==> config.mk <==
export PLATFORM = asap7
export DESIGN_NAME = bcd_serial_addsub_ctrl
export DESIGN_NICKNAME = d
export VERILOG_FILES = /design/src/rtl/bcd_serial_addsub_ctrl.sv
export SDC_FILE = /design/constraint.sdc
export NUM_CORES = 2
export LEC_CHECK = 0
export ABC_AREA = 0
export BUFFER_PORTS_ARGS = -buffer_cell BUFx2_ASAP7_75t_R
export CAP_MARGIN = 20
export CELL_PAD_IN_SITES_DETAIL_PLACEMENT = 0
export CELL_PAD_IN_SITES_GLOBAL_PLACEMENT = 2
export CORE_MARGIN = 0.75
export CORE_UTILIZATION = 35
export CORNER = TC
export DETAILED_ROUTE_END_ITERATION = 6
export PLACE_DENSITY_LB_ADDON = 0.1
export SYNTH_ARGS = -nofsm -noshare
export SYNTH_HDL_FRONTEND = slang
export SYNTH_SLANG_ARGS = --single-unit
==> constraint.sdc <==
# times in ps, capacitances in fF
create_clock -name clk -period 960 [get_ports clk]
set_clock_uncertainty 10 [all_clocks]
set_input_delay 96 -clock clk [delete_from_list [all_inputs] [get_ports clk]]
set_output_delay 96 -clock clk [all_outputs]
set_load 0.5 [all_outputs]
==> src/rtl/bcd_serial_addsub_ctrl.sv <==
// bcd_serial_addsub_ctrl
//   Digit-serial BCD add/subtract engine. A single BCD digit slice is reused
//   for every digit position. Digits are processed least significant first,
//   one per clock. Subtraction is A + (9's complement of B) + 1, which gives
//   the ten's complement result. No sign correction is applied.
//
//   Handshakes: a transfer happens on a rising edge where valid && ready are
//   both high. start_ready is high only in IDLE. The operands are captured
//   on the accept edge and may change freely after that. res_valid stays
//   high, with sum/cout/err held stable, until the edge where res_ready is
//   also high.
//
// Ports
//   clk, rst_n               clock (rising edge), async active-low reset
//   start_valid/start_ready  operation request handshake
//   a, b                     operands, digit i at [4i+3:4i]
//   cin                      carry in (ignored when sub=1)
//   sub                      0: A+B+cin, 1: A-B
//   abort                    cancels a running operation (RUN state only)
//   busy                     engine not idle
//   res_valid/res_ready      result handshake
//   sum, cout, err           BCD result, final carry (no-borrow in sub mode),
//                            invalid-digit flag for this operation
module bcd_serial_addsub_ctrl #(
   parameter int DIGITS = 100,
   parameter int IDX_W  = 7
) (
   input  logic                clk,
   input  logic                rst_n,
   input  logic                start_valid,
   output logic                start_ready,
   input  logic [4*DIGITS-1:0] a,
   input  logic [4*DIGITS-1:0] b,
   input  logic                cin,
   input  logic                sub,
   input  logic                abort,
   output logic                busy,
   output logic                res_valid,
   input  logic                res_ready,
   output logic [4*DIGITS-1:0] sum,
   output logic                cout,
   output logic                err
);

   localparam int               W        = 4 * DIGITS;
   localparam logic [IDX_W-1:0] LAST_IDX = IDX_W'(DIGITS - 1);

   typedef enum logic [1:0] {IDLE, RUN, HOLD} state_t;

   state_t           state, state_nxt;
   logic [IDX_W-1:0] idx;
   logic             carry;
   logic [W-1:0]     a_q, b_q, sum_q;
   logic             sub_q, cout_q, err_q;

   logic             last;
   logic [3:0]       a_dig, b_dig, bd, digit;
   logic [4:0]       t, t_adj;
   logic             c_new;

   assign start_ready = (state == IDLE);
   assign busy        = (state != IDLE);
   assign res_valid   = (state == HOLD);
   assign sum         = sum_q;
   assign cout        = cout_q;
   assign err         = err_q;
   assign last        = (idx == LAST_IDX);

   // Select the current digit of each latched operand.
   always_comb begin
      a_dig = '0;
      b_dig = '0;
      for (int i = 0; i < DIGITS; i++) begin
         if (idx == IDX_W'(i)) begin
            a_dig = a_q[4*i +: 4];
            b_dig = b_q[4*i +: 4];
         end
      end
   end

   // Shared BCD digit slice. The maximum t is 15+15+1, so it fits in 5 bits
   // even when the input digits are invalid.
   always_comb begin
      bd    = sub_q ? (4'd9 - b_dig) : b_dig;
      t     = {1'b0, a_dig} + {1'b0, bd} + {4'b0, carry};
      t_adj = t + 5'd6;
      c_new = (t > 5'd9);
      digit = c_new ? t_adj[3:0] : t[3:0];
   end

   // FSM state register
   always_ff @(posedge clk or negedge rst_n) begin
      if (!rst_n) state <= IDLE;
      else        state <= state_nxt;
   end

   // FSM next state; abort wins over completion of the last digit.
   always_comb begin
      state_nxt = state;
      case (state)
         IDLE: if (start_valid) state_nxt = RUN;
         RUN: begin
            if (abort)     state_nxt = IDLE;
            else if (last) state_nxt = HOLD;
         end
         HOLD:    if (res_ready) state_nxt = IDLE;
         default: state_nxt = IDLE;
      endcase
   end

   // Datapath
   always_ff @(posedge clk or negedge rst_n) begin
      if (!rst_n) begin
         a_q    <= '0;
         b_q    <= '0;
         sub_q  <= 1'b0;
         idx    <= '0;
         carry  <= 1'b0;
         sum_q  <= '0;
         cout_q <= 1'b0;
         err_q  <= 1'b0;
      end else begin
         case (state)
            IDLE: begin
               if (start_valid) begin
                  a_q   <= a;
                  b_q   <= b;
                  sub_q <= sub;
                  carry <= sub ? 1'b1 : cin;
                  idx   <= '0;
                  err_q <= 1'b0;
                  sum_q <= '0;
               end
            end
            RUN: begin
               if (!abort) begin
                  for (int i = 0; i < DIGITS; i++) begin
                     if (idx == IDX_W'(i)) sum_q[4*i +: 4] <= digit;
                  end
                  carry <= c_new;
                  idx   <= idx + 1'b1;
                  err_q <= err_q | (a_dig > 4'd9) | (b_dig > 4'd9);
                  if (last) cout_q <= c_new;
               end
            end
            default: ;
         endcase
      end
   end

endmodule
==> results.cfg <==
[detailed_routing]
ant_nets = 0
vias_per_cell = 8.01
avgRoutedWirePerCell_um = 3.98
totalWireLength_um = 40000
drtIter0Drc = 2251
drc = 0
dr.pass1.iters = 7
via_count = 80500

[critical_path]
path_max_fanout = 8
startpoint_type = register
crit_path_start = idx[0]
path_class = reg2reg
r2r-start = idx[0]
cp_top_family = compound AO/OA/AOI/OAI gates
reg2regPathDepth = 32
arrival_ps = 1115
cp.required_ps = 1038
path_buf_inv = 6
endpoint_kind = register
cpMostUsedCell = OA211x2
worst-path-stages = 32
max_stage_delay_ps = 76
cpMaxStageDelayCell = DFFASRHQNx1

[timing]
timing.final.ws_setup_ps = -77.3
final-setup-viol-count = 302
max_freq_mhz = 964
worstMarginPinSlew_ps = 357
period_share = 1.08
maxSlewHeadroom = -0.115
report.final.slew_viol_count = 124
min_period_ps = 1037
fin_setup_tns_ps = -20498
rsz0062_at_grt = true
hold_viol = 0

[floorplanning]
die-width_um = 52.3
dieHeight_um = 52.3
coreArea_um2 = 2580
rows = 188
die-area_um2 = 2740
initial_utilization = 0.351
ios = 1212

[yosys]
synth_top_flop_cell = DFFASRHQNx1
synthCells = 6047
async_flop_share = 1.00
synth-seq-cells = 1213
synth.top_cell.area_share = 0.508
seq_area_frac_synth = 0.508
netlist_area_um2 = 904
yosysWarnings = 1
avgSynthCellArea_um2 = 0.150
post-synth-top-area-cell = DFFASRHQNx1
synth_area_leaders = DFFASRHQNx1 (51%), AO21x1 (10%), NOR2x1 (7.8%)
ys_types = 43

[layout]
layoutNonFillerInstCount = 10100
antenna_cells = 0
nets = 10200
drive_gt1_frac = 0.399
layout_common_cells = BUFx2 (2116), DFFASRHQNx1 (1213), TIEHIx1 (1213), AO21x1 (1059), NOR2x1 (801)
fin_util = 0.460
area_delta_synth_final_pct = 31.2
layout_commonest_cell = BUFx2
fillers = 13700

[global_route]
grt_max_degree = 172
grt.overflow.total = 0
grt_pass1_vias = 67000
grt.total_usage = 0.168
grt_first_pass_wirelength_um = 52400

[min_path]
min_path_type = in2reg
whs_path_depth = 3
min_from = a[390]

[clock_tree]
clkTransAtPathRegs_ps = 18
cts_made_buffers = 72
clockBufferDepth = 3
cts_tree = done
clk_latency_ps = 107
clock-sinks = 1213
cts-root-buf = BUFx16f
htreeDepth = 3

[placement]
dp.cells = 8995
gp_congestion = 0.642
portBuffers = 1211
post-dp-hpwl_um = 31300

[run_status]
violations = max-slew violations, negative setup slack
status = finished with violations

[pwr]
vdd_drop_max_uv = 4830
power.leakage_uw = 0.890
pwr_density_cell_nw_per_um2 = 6460

[job]
maxCapViolCount = 0
worst paths after layout:
kind	endpoint	slack [ps]
min in group asynchronous	sum[85]	29
max in group asynchronous	b_q[230]	604
hold reg to reg	cout	48
setup / recovery	sum[234]	-77
setup reg to reg	sum[234]	-77
hold / removal	a_q[390]	18
repair_timing:
action,4_1_cts,5_1_grt
gates resized for setup,84,37
setup buffers,14,9
gates cloned,10,6
pin swaps,37,19
hold buffers,896,0
setup endpoints to repair,302,302
endpoints found under the hold margin,791,0
logic make-up (layout without fill, tap and decap cells):
group,after synthesis,count (layout),synth area share
other cells,1,1213,0.0000484
xor+xnor,2,2,0.000355
simple gates,1904,1905,0.195
fa+ha+maj,4,4,0.000822
buf+inv,1007,3234,0.0656
flops,1213,1213,0.508
compound gates,1916,1917,0.230
routing by layer:
metal,share of wire,routed length [um],vias to the layer above,GRT usage
M4,0.13,5100,1014,0.0628
M2,0.36,14500,46400,0.390
M3,0.47,18900,6735,0.334
M5,0.039,1560,18,0.0409
M6,0.000050,2,6,0
M7,0.00020,8,-,0
M1,-,-,26300,-
report_power, final:
part,switching (uW),leakage [uW],total (uW),internal (uW)
Clock,581,0.0599,1430,845
Combinational,2200,0.626,4150,1950
Sequential,279,0.204,2100,1820
Total,3060,0.890,7670,4610
worst reg2reg max path: cells and delay by family (launching register included):
family / cells / stage delay (ps)
AO/OA/AOI/OAI: 14 / 441
XOR/XNOR: 1 / 32
AND/OR/NAND/NOR: 8 / 213
adder cells (fa/ha/maj): 3 / 80
buffers and inverters: 6 / 172
flip-flops: 1 / 76
through the flow:
| step | instance area [um^2] | setup WS [ps] | hold slack [ps] | total power [uW] |
|---|---|---|---|---|
| floorplan | 961 | -61.4 | 45.0 | 4660 |
| global route | 1190 | -86.5 | 10.8 | 7870 |
| finish | 1190 | -77.3 | 17.9 | 7670 |
| CTS | 1180 | -67.6 | 0.0131 | 7500 |
| detailed placement | 1070 | -69.6 | 48.3 | 5630 |
| global placement | 1070 | -64.5 | 47.1 | 5610 |
flip-flops by register name (all words and copies together) (netlist names), 2 cells and up:
| signal | cells |
|---|---|
| idx | 7 |
| b_q | 400 |
| state | 2 |
| a_q | 400 |
| sum | 400 |
Yosys cell counts (7+ instances only):
cell,count
DFFASRHQNx1,1213
AO21x1,1059
NOR2x1,802
INVx1,502
BUFx2,466
AND2x2,316
NAND2x1,246
OA21x2,226
AND3x1,123
AO32x1,119
OA22x2,111
OR3x1,111
NOR3x1,99
OA33x2,93
OA211x2,91
OR2x2,81
AO211x2,63
AND4x1,55
OR4x1,34
BUFx3,33
OA222x2,33
AO221x1,26
OAI22x1,25
AND5x1,19
OAI21x1,18
AO33x2,17
OR5x1,16
AOI21x1,12
AOI22x1,7
area by class of cell:
class | count | area, um^2 | area share
clock inverter | 20 | 2.06 | 0.00173
tie | 1213 | 53.1 | 0.0447
multi-input combinational | 3828 | 387 | 0.326
inverter | 505 | 22.2 | 0.0187
clock buffer | 106 | 36.1 | 0.0304
timing repair buffer | 2603 | 211 | 0.178
sequential | 1213 | 460 | 0.387
tap | 566 | 16.5 | 0.0139
(Power assumes the default switching activity.)
